===== config.mk =====
export PLATFORM = ihp-sg13g2
export DESIGN_NAME = issue_rf_stage_buf
export DESIGN_NICKNAME = d
export VERILOG_FILES = /design/src/rtl/issue_rf_stage_buf_pkg.sv /design/src/rtl/issue_rf_skid_entry.sv /design/src/rtl/issue_rf_stage_buf.sv
export SDC_FILE = /design/constraint.sdc
export NUM_CORES = 1
export LEC_CHECK = 0
export BUFFER_PORTS_ARGS = -buffer_cell sg13g2_buf_2
export CAP_MARGIN = 20
export CORE_UTILIZATION = 50
export CTS_CLUSTER_DIAMETER = 60
export DETAILED_ROUTE_END_ITERATION = 8
export HOLD_SLACK_MARGIN = 0.15
export PLACE_DENSITY_LB_ADDON = 0.05
export RECOVER_POWER = 100
export SETUP_SLACK_MARGIN = 0.2
export SKIP_LAST_GASP = 1
export SYNTH_ARGS = -nofsm -noshare
export SYNTH_HDL_FRONTEND = slang
export SYNTH_SLANG_ARGS = --single-unit

===== constraint.sdc =====
create_clock -name clk -period 1.25 [get_ports clk]
set_clock_uncertainty 0.05 [all_clocks]
set_input_delay 0.1875 -clock clk [delete_from_list [all_inputs] [get_ports clk]]
set_output_delay 0.1875 -clock clk [all_outputs]
set_load 0.03 [all_outputs]

===== src/rtl/issue_rf_stage_buf_pkg.sv =====
// Shared definitions for the issue -> register-read staging buffer.
//   DEF_UOP_W   : default width of one lane's uop payload
//   DEF_PADDR_W : default physical register address width
//   skidState_e : occupancy of the main/skid register pair
package issue_rf_stage_buf_pkg;

   localparam int DEF_UOP_W   = 128;
   localparam int DEF_PADDR_W = 6;

   typedef enum logic [1:0] {
      EMPTY = 2'd0,
      ONE   = 2'd1,
      TWO   = 2'd2
   } skidState_e;

endpackage


===== src/rtl/issue_rf_skid_entry.sv =====
// One multi-lane register bank (valid bits, uop payloads, two source
// addresses). Used twice by the staging buffer: once as the main entry
// that drives the outputs, once as the skid entry.
// Ports:
//   clk, rst          clock, asynchronous active-low reset
//   load, clear       load dValid/dUop/dOp0/dOp1; clear wins over load
//   dValid..dOp1      incoming group
//   qValid..qOp1      stored group; invalid lanes hold zero payload/address
module issue_rf_skid_entry
   import issue_rf_stage_buf_pkg::*;
#(
   parameter int LANES   = 2,
   parameter int UOP_W   = DEF_UOP_W,
   parameter int PADDR_W = DEF_PADDR_W
) (
   input  logic                       clk,
   input  logic                       rst,
   input  logic                       load,
   input  logic                       clear,
   input  logic [LANES-1:0]           dValid,
   input  logic [LANES*UOP_W-1:0]     dUop,
   input  logic [LANES*PADDR_W-1:0]   dOp0,
   input  logic [LANES*PADDR_W-1:0]   dOp1,
   output logic [LANES-1:0]           qValid,
   output logic [LANES*UOP_W-1:0]     qUop,
   output logic [LANES*PADDR_W-1:0]   qOp0,
   output logic [LANES*PADDR_W-1:0]   qOp1
);

   logic [LANES*UOP_W-1:0]   maskUop;
   logic [LANES*PADDR_W-1:0] maskOp0;
   logic [LANES*PADDR_W-1:0] maskOp1;

   // Invalid lanes are zeroed on capture so the outputs never leak stale
   // or garbage payload on lanes the issue side did not fill.
   always_comb begin
      maskUop = '0;
      maskOp0 = '0;
      maskOp1 = '0;
      for (int i = 0; i < LANES; i++) begin
         if (dValid[i]) begin
            maskUop[i*UOP_W +: UOP_W]     = dUop[i*UOP_W +: UOP_W];
            maskOp0[i*PADDR_W +: PADDR_W] = dOp0[i*PADDR_W +: PADDR_W];
            maskOp1[i*PADDR_W +: PADDR_W] = dOp1[i*PADDR_W +: PADDR_W];
         end
      end
   end

   always_ff @(posedge clk or negedge rst) begin
      if (!rst) begin
         qValid <= '0;
         qUop   <= '0;
         qOp0   <= '0;
         qOp1   <= '0;
      end else if (clear) begin
         qValid <= '0;
         qUop   <= '0;
         qOp0   <= '0;
         qOp1   <= '0;
      end else if (load) begin
         qValid <= dValid;
         qUop   <= maskUop;
         qOp0   <= maskOp0;
         qOp1   <= maskOp1;
      end
   end

endmodule


===== src/rtl/issue_rf_stage_buf.sv =====
// Multi-lane issue -> register-read staging buffer with a 2-deep skid.
// LANES uops move together as one group under a valid/ready handshake;
// in_ready is a flop so downstream backpressure never reaches issue
// combinationally. Outputs come straight from the main entry flops.
// Ports:
//   clk, rst                 clock, asynchronous active-low reset
//   flush                    drop everything held and any group offered
//   pause, prim_pause_req    hold the output (either one)
//   in_valid/in_uop/in_op*   group from issue; in_ready = skid empty
//   out_valid/out_uop        group to register-read; out_ready accepts
//   prf_rs0/prf_rs1          registered PRF read addresses per lane
//   stall_cnt                saturating count of stalled output cycles
module issue_rf_stage_buf
   import issue_rf_stage_buf_pkg::*;
#(
   parameter int LANES   = 2,
   parameter int UOP_W   = DEF_UOP_W,
   parameter int PADDR_W = DEF_PADDR_W,
   parameter int CNT_W   = 16
) (
   input  logic                       clk,
   input  logic                       rst,
   input  logic                       flush,
   input  logic                       pause,
   input  logic                       prim_pause_req,
   input  logic [LANES-1:0]           in_valid,
   input  logic [LANES*UOP_W-1:0]     in_uop,
   input  logic [LANES*PADDR_W-1:0]   in_op0_paddr,
   input  logic [LANES*PADDR_W-1:0]   in_op1_paddr,
   output logic                       in_ready,
   output logic [LANES-1:0]           out_valid,
   output logic [LANES*UOP_W-1:0]     out_uop,
   output logic [LANES*PADDR_W-1:0]   prf_rs0,
   output logic [LANES*PADDR_W-1:0]   prf_rs1,
   input  logic                       out_ready,
   output logic [CNT_W-1:0]           stall_cnt
);

   localparam logic [CNT_W-1:0] CNT_MAX = '1;

   skidState_e state;
   skidState_e nextState;

   logic hold;
   logic inFire;
   logic outFire;
   logic stallNow;

   logic mainLoad;
   logic mainFromSkid;
   logic mainClear;
   logic skidLoad;
   logic skidClear;

   logic [LANES-1:0]         skidValid;
   logic [LANES*UOP_W-1:0]   skidUop;
   logic [LANES*PADDR_W-1:0] skidOp0;
   logic [LANES*PADDR_W-1:0] skidOp1;

   logic [LANES-1:0]         mainDValid;
   logic [LANES*UOP_W-1:0]   mainDUop;
   logic [LANES*PADDR_W-1:0] mainDOp0;
   logic [LANES*PADDR_W-1:0] mainDOp1;

   assign hold    = pause | prim_pause_req;
   assign inFire  = (|in_valid) & in_ready;
   assign outFire = (|out_valid) & out_ready & ~hold;
   assign stallNow = (|out_valid) & ~outFire & ~flush;

   // Main refills from the skid when draining TWO so acceptance order holds.
   assign mainDValid = mainFromSkid ? skidValid : in_valid;
   assign mainDUop   = mainFromSkid ? skidUop   : in_uop;
   assign mainDOp0   = mainFromSkid ? skidOp0   : in_op0_paddr;
   assign mainDOp1   = mainFromSkid ? skidOp1   : in_op1_paddr;

   issue_rf_skid_entry #(
      .LANES   (LANES),
      .UOP_W   (UOP_W),
      .PADDR_W (PADDR_W)
   ) mainEntry (
      .clk    (clk),
      .rst    (rst),
      .load   (mainLoad),
      .clear  (mainClear),
      .dValid (mainDValid),
      .dUop   (mainDUop),
      .dOp0   (mainDOp0),
      .dOp1   (mainDOp1),
      .qValid (out_valid),
      .qUop   (out_uop),
      .qOp0   (prf_rs0),
      .qOp1   (prf_rs1)
   );

   issue_rf_skid_entry #(
      .LANES   (LANES),
      .UOP_W   (UOP_W),
      .PADDR_W (PADDR_W)
   ) skidEntry (
      .clk    (clk),
      .rst    (rst),
      .load   (skidLoad),
      .clear  (skidClear),
      .dValid (in_valid),
      .dUop   (in_uop),
      .dOp0   (in_op0_paddr),
      .dOp1   (in_op1_paddr),
      .qValid (skidValid),
      .qUop   (skidUop),
      .qOp0   (skidOp0),
      .qOp1   (skidOp1)
   );

   always_ff @(posedge clk or negedge rst) begin
      if (!rst) begin
         state    <= EMPTY;
         in_ready <= 1'b0;
      end else begin
         state    <= nextState;
         in_ready <= (nextState != TWO);
      end
   end

   // Flush overrides everything, including a same-cycle in_fire.
   always_comb begin
      nextState    = state;
      mainLoad     = 1'b0;
      mainFromSkid = 1'b0;
      mainClear    = 1'b0;
      skidLoad     = 1'b0;
      skidClear    = 1'b0;
      if (flush) begin
         nextState = EMPTY;
         mainClear = 1'b1;
         skidClear = 1'b1;
      end else begin
         case (state)
            EMPTY: begin
               if (inFire) begin
                  mainLoad  = 1'b1;
                  nextState = ONE;
               end
            end
            ONE: begin
               if (outFire && inFire) begin
                  mainLoad = 1'b1;
               end else if (outFire) begin
                  mainClear = 1'b1;
                  nextState = EMPTY;
               end else if (inFire) begin
                  skidLoad  = 1'b1;
                  nextState = TWO;
               end
            end
            TWO: begin
               if (outFire) begin
                  mainLoad     = 1'b1;
                  mainFromSkid = 1'b1;
                  skidClear    = 1'b1;
                  nextState    = ONE;
               end
            end
            default: begin
               nextState = EMPTY;
               mainClear = 1'b1;
               skidClear = 1'b1;
            end
         endcase
      end
   end

   always_ff @(posedge clk or negedge rst) begin
      if (!rst) begin
         stall_cnt <= '0;
      end else if (stallNow && (stall_cnt != CNT_MAX)) begin
         stall_cnt <= stall_cnt + 1'b1;
      end
   end

endmodule


==> results of run 1 <==
## routing by layer
layer | part of all wire [%] | global-route usage (%)
Metal5 | 0.093 | 0
Metal4 | 1.1 | 0.0708
Metal3 | 50 | 22.9
Metal2 | 49 | 27.6
## cell type report
cell class | count | area share (%)
sequential | 583 | 38.8
timing repair buffer | 1388 | 28.7
multi-input combinational | 1491 | 24.9
clock buffer | 118 | 7.18
clock inverter | 26 | 0.237
inverter | 15 | 0.113
## critical path, stage by stage (launching register included)
cell      delay, ns
dfrbpq_2       0.18
o21ai_1        0.06
buf_1          0.09
buf_1          0.10
nor3_1         0.11
o21ai_1        0.13
a21oi_2        0.14
buf_8          0.11
buf_16         0.08
buf_1          0.09
buf_8          0.07
a21o_1         0.10
## placed cells by master (no fill, tap or decap), types with 26 or more instances in the layout
master / count
dfrbpq_1: 573
a21o_1: 566
buf_4: 26
and2_1: 561
dlygate4sd3_1: 281
mux2_1: 288
buf_2: 353
buf_1: 469
buf_16: 274
inv_1: 26
buf_8: 103
## through the flow
stage	setup slack, ns	std cells	hold slack [ns]	util [%]	power (µW)
floorplan	-0.00917	2269	0.235	-	31400
finish	-0.187	3621	0.238	73.9	55400
detailed placement	-0.552	3120	0.233	58.1	33600
global placement	-0.405	3118	0.232	58.1	33500
global route	-0.271	3621	0.252	73.9	56700
CTS	-0.162	3588	-0.0211	72.0	55000
## final timing paths
| kind | start | depth (start not counted) | slack (ns) | endpoint |
|---|---|---|---|---|
| hold reg to reg | stall_cnt[13] | 1 | 0.24 | stall_cnt[13] |
| min in group asynchronous | rst | 2 | 0.52 | skidEntry.qUop[8] |
| max in group asynchronous | rst | 5 | 0 | mainEntry.qUop[55] |
| hold / removal | stall_cnt[13] | 1 | 0.24 | stall_cnt[13] |
| setup reg to reg | in_ready | 11 | -0.19 | mainEntry.qUop[203] |
| setup / recovery | in_ready | 11 | -0.19 | mainEntry.qUop[203] |
## cell usage after synthesis
cell type	number
or2_1	3
nand4_1	1
nor3_1	4
nor2_1	6
nor4_2	3
mux2_1	288
and4_1	2
or3_1	1
and2_1	562
buf_16	20
xnor2_1	3
dfrbpq_1	583
nand3_1	7
nor2b_2	1
buf_1	5
nand2b_1	2
a21oi_2	2
nand2_2	1
a21oi_1	6
or4_1	1
inv_1	15
buf_8	68
and3_1	1
a221oi_1	1
nor4_1	3
and3_2	1
o21ai_1	9
a21o_1	566
buf_4	56
buf_2	31
xor2_1	3
nor2b_1	3
nor3_2	1
nor2_2	1
nand2_1	9
## flip-flops by register name (all words and copies together) (netlist names)
| signal | flops |
|---|---|
| state | 2 |
| mainEntry.qOp1 | 12 |
| skidEntry.qUop | 256 |
| skidEntry.qValid | 2 |
| stall_cnt | 16 |
| mainEntry.qUop | 256 |
| mainEntry.qValid | 2 |
| skidEntry.qOp0 | 12 |
| mainEntry.qOp0 | 12 |
| in_ready | 1 |
| skidEntry.qOp1 | 12 |
## timing repair
item	4_1_cts	5_1_grt
hold endpoints to repair	562	2
gates resized for setup	307	185
setup buffers	44	32
pin swaps	56	65
hold buffers	280	1
setup endpoints to repair	583	590
## report_power, final
part	total, µW	switching (µW)	internal [µW]
clock network	19900	6290	13600
logic	7760	3460	4300
registers	27800	624	27100
## cells by family after synthesis
family | after synthesis
and+or+nand+nor | 613
DFF | 583
xor gates and xnor gates | 6
muxes | 288
buffers and inverters | 195
AOI/OAI and AO/OA | 584
==> qor.log, run 1 <==
qor: worst_setup_path.worstSetupStartpointType flop
qor: synthesis.netlist.top_cell.by_area dfrbpq_1
qor: global_routing.grt.overflow.total 0
qor: global_routing.grt_use_total 12.6%
qor: floorplan.core_region_area 99700 µm²
qor: timing.report.final.hold_viol_count 0
qor: run_status.failing_checks fanout limit, setup timing
qor: route.average_wire_per_standard_cell 34.5 µm
qor: cts.insertion_delay 0.34 ns
qor: route.routed-wl-metal3 62600 µm
qor: cts.max-clock-path-buffers 3
qor: synthesis.ys_types 35
qor: floorplan.io_pins 587
qor: global_routing.largest_net_degree_at_the_start_of_global_routing 17
qor: route.detail_route.wirelength.metal2 60900 µm
qor: timing.fmaxAchievable 0.696 GHz
qor: synthesis.netlist.area_leader.share 56.5%
qor: synthesis.synth.area.mux_share 10.3%
qor: floorplan.horizontal_extent_of_the_die 353 µm
qor: global_routing.grt_antenna_before_repair 0
qor: worst_setup_path.worst-setup-path-type reg2reg
qor: finish.seqCellArea 28600 µm²
qor: synthesis.synth_compound_area_share 14.6%
qor: synthesis.mappedNetlistArea 50600 µm²
qor: timing.timing.slew.headroom 81.8%
qor: route.drt_first_pass_iters 5
qor: placement.placement.io_buffers 586
qor: cts.clkSinkCount 583
qor: floorplan.rows 83
qor: placement.post-dp-hpwl 92200 µm
qor: worst_setup_path.worstPathMaxFanout 8
qor: route.routed_wire_length 125000 µm
qor: synthesis.synth.top_cells.by_area dfrbpq_1, a21o_1, mux2_1
qor: job.max-cap-violations 0
qor: finish.fin_area 73600 µm²
qor: synthesis.seq_area_frac_synth 56.5%
qor: finish.finish.net_count 3865
qor: worst_setup_path.signal_arrival_time_at_the_worst_endpoint 1.61 ns
qor: synthesis.yosys_warnings 1
qor: worst_setup_path.timing.critical_path.to_type flop
qor: cts.cts_root_buf buf_16
qor: synthesis.syn_inst 2269
qor: finish.drive_gt1_share 22.3%
qor: cts.cts_made_buffers 98
qor: timing.setup_slack -0.187 ns
qor: hold_path.kind_of_path_behind_the_tightest_hold_check reg2reg
qor: timing.worst_slew_pin_slew 0.457 ns
qor: timing.unrepaired_setup_endpoints_after_global_routing true
qor: pwr.cellPowerDensity 752 nW/µm²
qor: route.avgViaCountPerCell 5.90
qor: global_routing.first_pass_grt_wire_length 182000 µm
qor: floorplan.die_h 353 µm
qor: finish.num-fill-cells 3914
qor: run_status.outcome finished with violations
qor: synthesis.post_synth_and_or_nand_nor_area_fraction 11.1%
qor: synthesis.synth_xor_xnor_area_share 0.172%
qor: global_routing.number_of_global_route_vias_before_repair 23500
qor: route.routed-wl-metal4 1420 µm
qor: route.detailroute.via_count 21400
qor: placement.gpl.final_weighted_congestion 0.614
qor: synthesis.dominant_combinational_cell_family_by_area_after_synthesis compound AO/OA/AOI/OAI gates
qor: timing.period_share 115%
qor: cts.cts_tree done
qor: placement.post_dp_cell_area 57900 µm²
qor: finish.multi_input_area 18400 µm²
qor: pwr.power.leakage 2.49 µW
qor: synthesis.average_cell_area_after_synthesis 22.3 µm²
qor: route.drt_iter0_drc 829
qor: worst_setup_path.worstPathRequired 1.43 ns
qor: timing.tns -59.24 ns
qor: cts.htreeDepth 4
qor: pwr.peakVddDrop 18.2 mV
qor: synthesis.syn_nets 2557
qor: finish.area_growth_syn_to_layout 45.6%
qor: timing.final_max_slew_viols 0
qor: timing.setup_failing_eps_final 572
qor: cts.clk_pin_slew_worst_paths 0.02 ns
qor: synthesis.synth.ff_latch_count 583
qor: floorplan.fp.dieArea 125000 µm²
qor: timing.timing.final.crit_period 1.44 ns
qor: route.antenna_left 0
qor: timing.drv_fanout 1
qor: route.remaining_drc_errors 0
qor: floorplan.floorplan.initialDensity 50.7%
qor: finish.insertedDiodeCount 0
qor: floorplan.floorplan.tapcells 0
Power figures use the tool's default switching activity.
==> run 2, diff against run 1 <==
--- a/config.mk
+++ b/config.mk
@@ -14,7 +14,6 @@
 export PLACE_DENSITY_LB_ADDON = 0.05
 export RECOVER_POWER = 100
 export SETUP_SLACK_MARGIN = 0.2
-export SKIP_LAST_GASP = 1
 export SYNTH_ARGS = -nofsm -noshare
 export SYNTH_HDL_FRONTEND = slang
 export SYNTH_SLANG_ARGS = --single-unit
==> constraint.sdc (replaced) <==
create_clock -name clk -period 1.8 [get_ports clk]
set_clock_uncertainty 0.05 [all_clocks]
set_input_delay 0.27 -clock clk [delete_from_list [all_inputs] [get_ports clk]]
set_output_delay 0.27 -clock clk [all_outputs]
set_load 0.03 [all_outputs]
==> run 2 against run 1 <==
  * The run ends with fanout limit unresolved
  * Die area did not move
  * Sequential cell count did not move
  * Clock power down 30%
  * Register-to-register slack gained 0.37 ns
  * Largest cell class unchanged
  * Worst hold slack gained 0.010 ns
  * Critical path depth down 2
  * First-iteration DRC count up 4.2%
  * Non-clock buffer count decreased by 99
  * Via count fell by 3.2%
  * Cell area shrank 10%
==> qor.log, run 2 (same netlist as run 1, synthesis figures left out) <==
qor: pwr.peakVddDrop 7.86 mV [was 18.2 mV]
qor: finish.num-fill-cells 4628 [was 3914]
qor: placement.gpl.final_weighted_congestion 0.622 [was 0.614]
qor: route.average_wire_per_standard_cell 33.8 µm [was 34.5 µm]
qor: timing.unrepaired_setup_endpoints_after_global_routing true [unchanged]
qor: finish.layout.cells.non_filler 3521 [was 3621]
qor: cts.htreeDepth 4 [unchanged]
qor: timing.setup_failing_eps_final 0 [was 572]
qor: finish.drive_gt1_share 15.9% [was 22.3%]
qor: timing.timing.final.crit_period 1.61 ns [was 1.44 ns]
qor: placement.post-dp-hpwl 91900 µm [was 92200 µm]
qor: route.detailroute.via_count 20700 [was 21400]
qor: finish.most-common-layout-cells buf_1, dfrbpq_1, a21o_1 [was dfrbpq_1, a21o_1, and2_1]
qor: pwr.post-layout-total-power 37000 µW [was 55400 µW]
qor: global_routing.grt_antenna_before_repair 0 [unchanged]
qor: finish.top_regs mainEntry.qUop: 256 flops, skidEntry.qUop: 256 flops, stall_cnt: 16 flops [unchanged]
qor: job.max-cap-violations 0 [unchanged]
qor: finish.utilization 66.3% [was 73.9%]
qor: floorplan.core_region_area 99700 µm² [unchanged]
qor: route.drt_iter0_drc 864 [was 829]
qor: timing.final_max_slew_viols 0 [unchanged]
qor: route.remaining_drc_errors 0 [unchanged]
qor: route.drt_first_pass_iters 5 [unchanged]
qor: timing.worst_slew_pin_slew 0.307 ns [was 0.457 ns]
qor: finish.layout.cells.most_common buf_1 [was dfrbpq_1]
qor: pwr.power.leakage 2.69 µW [was 2.49 µW]
qor: run_status.outcome finished with violations [unchanged]
qor: global_routing.largest_net_degree_at_the_start_of_global_routing 17 [unchanged]
qor: cts.cts_tree done [unchanged]
qor: hold_path.hold_depth 1 [unchanged]
qor: global_routing.grt_use_total 12.2% [was 12.6%]
qor: route.antenna_left 0 [unchanged]
qor: pwr.cellPowerDensity 561 nW/µm² [was 752 nW/µm²]
qor: worst_setup_path.timing.critical_path.to_type flop [unchanged]
qor: hold_path.min_from stall_cnt[3] [was stall_cnt[13]]
qor: cts.cts_root_buf buf_16 [unchanged]
qor: cts.clkSinkCount 583 [unchanged]
qor: finish.seqCellArea 28600 µm² [about the same]
qor: floorplan.fp.dieArea 125000 µm² [unchanged]
qor: global_routing.grt.overflow.total 0 [unchanged]
qor: finish.area_growth_syn_to_layout 30.6% [was 45.6%]
qor: finish.finish.net_count 3767 [was 3865]
qor: route.avgViaCountPerCell 5.87 [was 5.90]
qor: global_routing.number_of_global_route_vias_before_repair 23200 [was 23500]
qor: worst_setup_path.signal_arrival_time_at_the_worst_endpoint 1.79 ns [was 1.61 ns]
qor: timing.report.final.hold_viol_count 0 [unchanged]
qor: run_status.failing_checks fanout limit [was fanout limit, setup timing]
qor: timing.period_share 89.6% [was 115%]
qor: timing.timing.slew.headroom 87.7% [was 81.8%]
qor: timing.fmaxAchievable 0.620 GHz [was 0.696 GHz]
qor: worst_setup_path.worstSetupStartpointType flop [unchanged]
qor: worst_setup_path.r2r_start state[1] [was in_ready]
qor: floorplan.floorplan.initialDensity 50.7% [unchanged]
qor: cts.clk_pin_slew_worst_paths 0.03 ns [was 0.02 ns]
qor: floorplan.horizontal_extent_of_the_die 353 µm [unchanged]
qor: worst_setup_path.worstPathMaxFanout 8 [unchanged]
qor: floorplan.rows 83 [unchanged]
qor: worst_setup_path.worstRegToRegCells 9 [was 11]
qor: hold_path.kind_of_path_behind_the_tightest_hold_check reg2reg [unchanged]
qor: timing.drv_fanout 1 [unchanged]
qor: placement.dp.cells 3088 [was 3120]
qor: worst_setup_path.rrSetupSlack 0.19 ns [was -0.19 ns]
qor: placement.placement.io_buffers 586 [unchanged]
qor: hold_path.hold-path-endpoint stall_cnt[3] [was stall_cnt[13]]
qor: floorplan.die_h 353 µm [unchanged]
qor: worst_setup_path.worstPathRequired 1.98 ns [was 1.43 ns]
qor: global_routing.first_pass_grt_wire_length 178000 µm [was 182000 µm]
qor: floorplan.io_pins 587 [unchanged]
qor: finish.insertedDiodeCount 0 [unchanged]
qor: cts.cts_made_buffers 99 [was 98]
qor: route.routed_wire_length 119000 µm [was 125000 µm]
qor: cts.max-clock-path-buffers 3 [unchanged]
qor: worst_setup_path.worst-setup-path-type reg2reg [unchanged]
qor: finish.multi_input_area 18300 µm² [was 18400 µm²]
qor: cts.insertion_delay 0.34 ns [about the same]
qor: worst_setup_path.reg2reg_to mainEntry.qUop[147] [was mainEntry.qUop[203]]
qor: floorplan.floorplan.tapcells 0 [unchanged]
## run 2: cell types whose count changed in the layout (fill, tap and decap cells not counted), sizes merged
cell	delta
inv	-4
buf	-96
## run 2: what timing repair did
| item | in CTS | in global routing |
|---|---|---|
| endpoints found under the hold margin | 459 | 0 |
| setup buffers | 3 | 7 |
| resized for setup | 12 | 68 |
| pin swaps | 1 | 4 |
| hold buffers | 281 | 0 |
| setup endpoints to repair | 220 | 444 |
## run 2: power by group
| group | switching [µW] | internal [µW] |
|---|---|---|
| clock network | 4350 | 9520 |
| logic | 2130 | 1770 |
| registers | 430 | 18800 |
| total | 6910 | 30100 |
## run 2: per-stage QoR
| step | instance area (µm²) | hold WS (ns) | setup TNS [ns] | setup slack (ns) |
|---|---|---|---|---|
| after global routing | 66100 | 0.263 | 0 | 0.0729 |
| final | 66100 | 0.249 | 0 | 0.187 |
| after CTS | 66400 | 0.232 | 0 | 0.202 |
| after floorplan | 50600 | 0.241 | 0 | 0.453 |
| after global placement | 56300 | 0.231 | -0.174 | -0.0123 |
| after detailed placement | 56300 | 0.237 | -4.45 | -0.297 |
## run 2: critical path, stage by stage (launching register included)
cell and delay [ns]:
dfrbpq_2 0.22, nor2b_1 0.15, nand4_1 0.16, buf_2 0.14, mux2_1 0.13, a21oi_2 0.10
buf_8 0.13, buf_2 0.16, buf_2 0.15, a21o_1 0.12
## run 2: cell type report
class                   count  share of cell area, %
repair buffers           1289                   20.6
clock buffers             121                   8.07
inverters                  15                  0.124
flip-flops and latches    583                   43.2
multi-input cells        1491                   27.7
clock inverters            22                  0.250
## run 2: how the worst max path moves through the flow
stage,cells after the start,slack (ns),end,startpoint
finish,9,0.19,mainEntry.qUop[147],state[1]
global route,9,0.07,mainEntry.qUop[147],state[1]
CTS,8,0.20,mainEntry.qUop[114],mainEntry.qValid[0]
detailed placement,11,-0.30,skidEntry.qUop[31],in_valid[1]
global placement,10,-0.01,skidEntry.qUop[118],in_valid[1]
floorplan,10,0.45,mainEntry.qOp0[10],prim_pause_req
## run 2: routing by layer
metal   GRT usage (%)  up-vias  wire length [µm]
Metal1              -    10700                 -
Metal2           26.3     9781             57000
Metal3           22.5      187             60800
Metal4          0.152        2              1190
Metal5              0        -                 0
==> run 3, diff against run 2 <==
--- a/config.mk
+++ b/config.mk
@@ -7,6 +7,7 @@
 export LEC_CHECK = 0
 export BUFFER_PORTS_ARGS = -buffer_cell sg13g2_buf_2
 export CAP_MARGIN = 20
+export CORE_ASPECT_RATIO = 0.9
 export CORE_UTILIZATION = 50
 export CTS_CLUSTER_DIAMETER = 60
 export DETAILED_ROUTE_END_ITERATION = 8
==> constraint.sdc (replaced) <==
create_clock -name clk -period 1.8 [get_ports clk]
set_clock_uncertainty 0.05 [all_clocks]
set_input_delay 0.18 -clock clk [delete_from_list [all_inputs] [get_ports clk]]
set_output_delay 0.18 -clock clk [all_outputs]
set_load 0.03 [all_outputs]
==> run 3 against run 2 <==
  * The run still ends with fanout limit unresolved
  * Cell area down 1.5%
  * Critical path depth up 1
  * Largest cell class unchanged
  * Clock power down 13%
  * Die area about the same
  * Worst setup slack better by 0.0041 ns
  * Critical path type unchanged
  * Sequential cell count unchanged
==> qor.log, run 3 (same netlist as run 1, synthesis figures left out) <==
qor: route.antenna_left 0 [unchanged]
qor: global_routing.grt_use_total 11.8% [was 12.2%]
qor: cts.clkSinkCount 583 [unchanged]
qor: pwr.share_comb_of_total_power 11.0% [was 10.5%]
qor: finish.top_regs mainEntry.qUop: 256 flops, skidEntry.qUop: 256 flops, stall_cnt: 16 flops [unchanged]
qor: placement.gpl.final_weighted_congestion 0.524 [was 0.622]
qor: cts.clk_pin_slew_worst_paths 0.02 ns [was 0.03 ns]
qor: placement.post-dp-hpwl 90400 µm [was 91900 µm]
qor: worst_setup_path.worstSetupStartpointType flop [unchanged]
qor: floorplan.io_pins 587 [unchanged]
qor: hold_path.kind_of_path_behind_the_tightest_hold_check in2reg [was reg2reg]
qor: cts.cts_tree done [unchanged]
qor: route.remaining_drc_errors 0 [unchanged]
qor: floorplan.rows 79 [was 83]
qor: finish.layout.cells.most_common buf_1 [unchanged]
qor: pwr.power.leakage 2.72 µW [was 2.69 µW]
qor: worst_setup_path.worstPathRequired 1.97 ns [was 1.98 ns]
qor: route.avgViaCountPerCell 6.10 [was 5.87]
qor: route.routed-wl-metal4 4440 µm [was 1190 µm]
qor: timing.worst_slew_pin_slew 0.317 ns [was 0.307 ns]
qor: global_routing.grt.overflow.total 0 [unchanged]
qor: pwr.net-switching-power 6530 µW [was 6910 µW]
qor: floorplan.floorplan.tapcells 0 [unchanged]
qor: worst_setup_path.worstPathMaxFanout 8 [unchanged]
qor: floorplan.fp.dieArea 125000 µm² [about the same]
qor: pwr.power.clock.fraction 34.4% [was 37.5%]
qor: worst_setup_path.worst-setup-path-type reg2reg [unchanged]
qor: timing.unrepaired_setup_endpoints_after_global_routing true [unchanged]
qor: job.max-cap-violations 0 [unchanged]
qor: run_status.outcome finished with violations [unchanged]
qor: placement.dpl_worst_slack -0.0676 ns [was -0.297 ns]
qor: global_routing.grt_antenna_before_repair 0 [unchanged]
qor: timing.setup_failing_eps_final 0 [unchanged]
qor: run_status.failing_checks fanout limit [unchanged]
qor: floorplan.core_region_area 99900 µm² [was 99700 µm²]
qor: floorplan.die_h 337 µm [was 353 µm]
qor: floorplan.horizontal_extent_of_the_die 370 µm [was 353 µm]
qor: cts.htreeDepth 4 [unchanged]
qor: timing.setup_slack 0.191 ns [was 0.187 ns]
qor: finish.num-fill-cells 4762 [was 4628]
qor: timing.period_share 89.4% [was 89.6%]
qor: route.drt_iter0_drc 1218 [was 864]
qor: pwr.internal-power 28700 µW [was 30100 µW]
qor: route.routed_wire_length 116000 µm [was 119000 µm]
qor: pwr.p_sw_share 18.5% [was 18.7%]
qor: worst_setup_path.signal_arrival_time_at_the_worst_endpoint 1.78 ns [was 1.79 ns]
qor: finish.most-common-layout-cells buf_1, dfrbpq_1, a21o_1 [unchanged]
qor: finish.finish.net_count 3761 [was 3767]
qor: global_routing.number_of_global_route_vias_before_repair 22500 [was 23200]
qor: route.detailroute.via_count 21300 [was 20700]
qor: route.detail_route.wirelength.metal2 67600 µm [was 57000 µm]
qor: timing.fmaxAchievable 0.622 GHz [was 0.620 GHz]
qor: finish.area_growth_syn_to_layout 28.7% [was 30.6%]
qor: floorplan.floorplan.initialDensity 50.6% [was 50.7%]
qor: route.routed-wl-metal3 43900 µm [was 60800 µm]
qor: global_routing.first_pass_grt_wire_length 172000 µm [was 178000 µm]
qor: timing.timing.final.crit_period 1.61 ns [about the same]
qor: timing.final.hold.worst_slack 0.215 ns [was 0.249 ns]
qor: timing.timing.slew.headroom 87.4% [was 87.7%]
qor: worst_setup_path.timing.critical_path.to_type flop [unchanged]
qor: cts.cts_made_buffers 95 [was 99]
qor: pwr.peakVddDrop 9.87 mV [was 7.86 mV]
qor: timing.report.final.hold_viol_count 0 [unchanged]
qor: cts.cts_root_buf buf_16 [unchanged]
qor: finish.insertedDiodeCount 0 [unchanged]
qor: cts.insertion_delay 0.33 ns [was 0.34 ns]
qor: route.drt_first_pass_iters 7 [was 5]
qor: placement.placement.io_buffers 586 [unchanged]
qor: finish.drive_gt1_share 15.1% [was 15.9%]
qor: timing.drv_fanout 1 [unchanged]
qor: placement.post_dp_cell_area 56100 µm² [was 56300 µm²]
qor: timing.final_max_slew_viols 0 [unchanged]
qor: pwr.post-layout-total-power 35200 µW [was 37000 µW]
qor: pwr.sequentialPowerShare 54.6% [was 52.0%]
qor: route.average_wire_per_standard_cell 33.2 µm [was 33.8 µm]
qor: pwr.cellPowerDensity 541 nW/µm² [was 561 nW/µm²]
qor: finish.fin_area 65100 µm² [was 66100 µm²]
qor: cts.max-clock-path-buffers 3 [unchanged]
qor: global_routing.largest_net_degree_at_the_start_of_global_routing 17 [unchanged]
run 3: cell types whose count changed in the layout (fill, tap and decap cells not counted), sizes merged:
cell / before / now
buf: 1129 / 1107
inv: 37 / 28
run 3: power groups by stage:
stage                     clock, µW  combinational (µW)  sequential [µW]
after global placement            0                3540            19400
final                         12100                3880            19200
after CTS                     12200                3990            19300
after global routing          12700                4190            19300
after detailed placement          0                3580            19400
after floorplan                   0                1850            19800
run 3: metal layers:
metal	vias to the layer above	track usage, %	part of all wire [%]
Metal3	448	16.2	38
Metal4	4	0.586	3.8
Metal1	10700	-	-
Metal5	-	0	0.0060
Metal2	10200	32.2	58
run 3: path summary, 6_finish.rpt:
kind	start	end	slack (ns)	depth (start not counted)
max	state[1]	mainEntry.qOp1[10]	0.19	10
min	prim_pause_req	state[0]	0.22	5
max reg2reg	state[1]	mainEntry.qOp1[10]	0.19	10
min reg2reg	stall_cnt[3]	stall_cnt[3]	0.25	1
max in group asynchronous	rst	mainEntry.qUop[170]	0.50	5
min in group asynchronous	rst	skidEntry.qUop[119]	0.38	2
run 3: per-stage QoR:
stage	std cells	setup TNS [ns]	util, %
after floorplan	2269	0	-
after global placement	3079	-5.20	56.2
after detailed placement	3080	-3.36	56.2
after CTS	3479	0	65.5
after global routing	3490	0	65.2
final	3490	0	65.2
run 3: timing repair:
item | CTS | global route
setup buffers | 4 | 11
hold buffers | 281 | 0
endpoints found under the setup margin | 247 | 283
pin swaps | 1 | 3
endpoints found under the hold margin | 563 | 0
gates resized for setup | 15 | 60
run 3: critical path: stages (launching register included):
cell	delay, ns
dfrbpq_2	0.19
nor2b_1	0.13
nand4_1	0.19
buf_1	0.18
mux2_1	0.16
a21oi_2	0.09
buf_8	0.12
buf_8	0.08
buf_8	0.08
buf_2	0.11
a21o_1	0.11
run 3: layout make-up:
type                       instances  area [µm²]  area share [%]
sequential                       583       28600            43.9
clock inverter                    13        90.7           0.139
timing repair buffer            1287       13500            20.8
multi-input combinational       1491       18300            28.1
inverter                          15        81.6           0.125
clock buffer                     101        4540            6.97
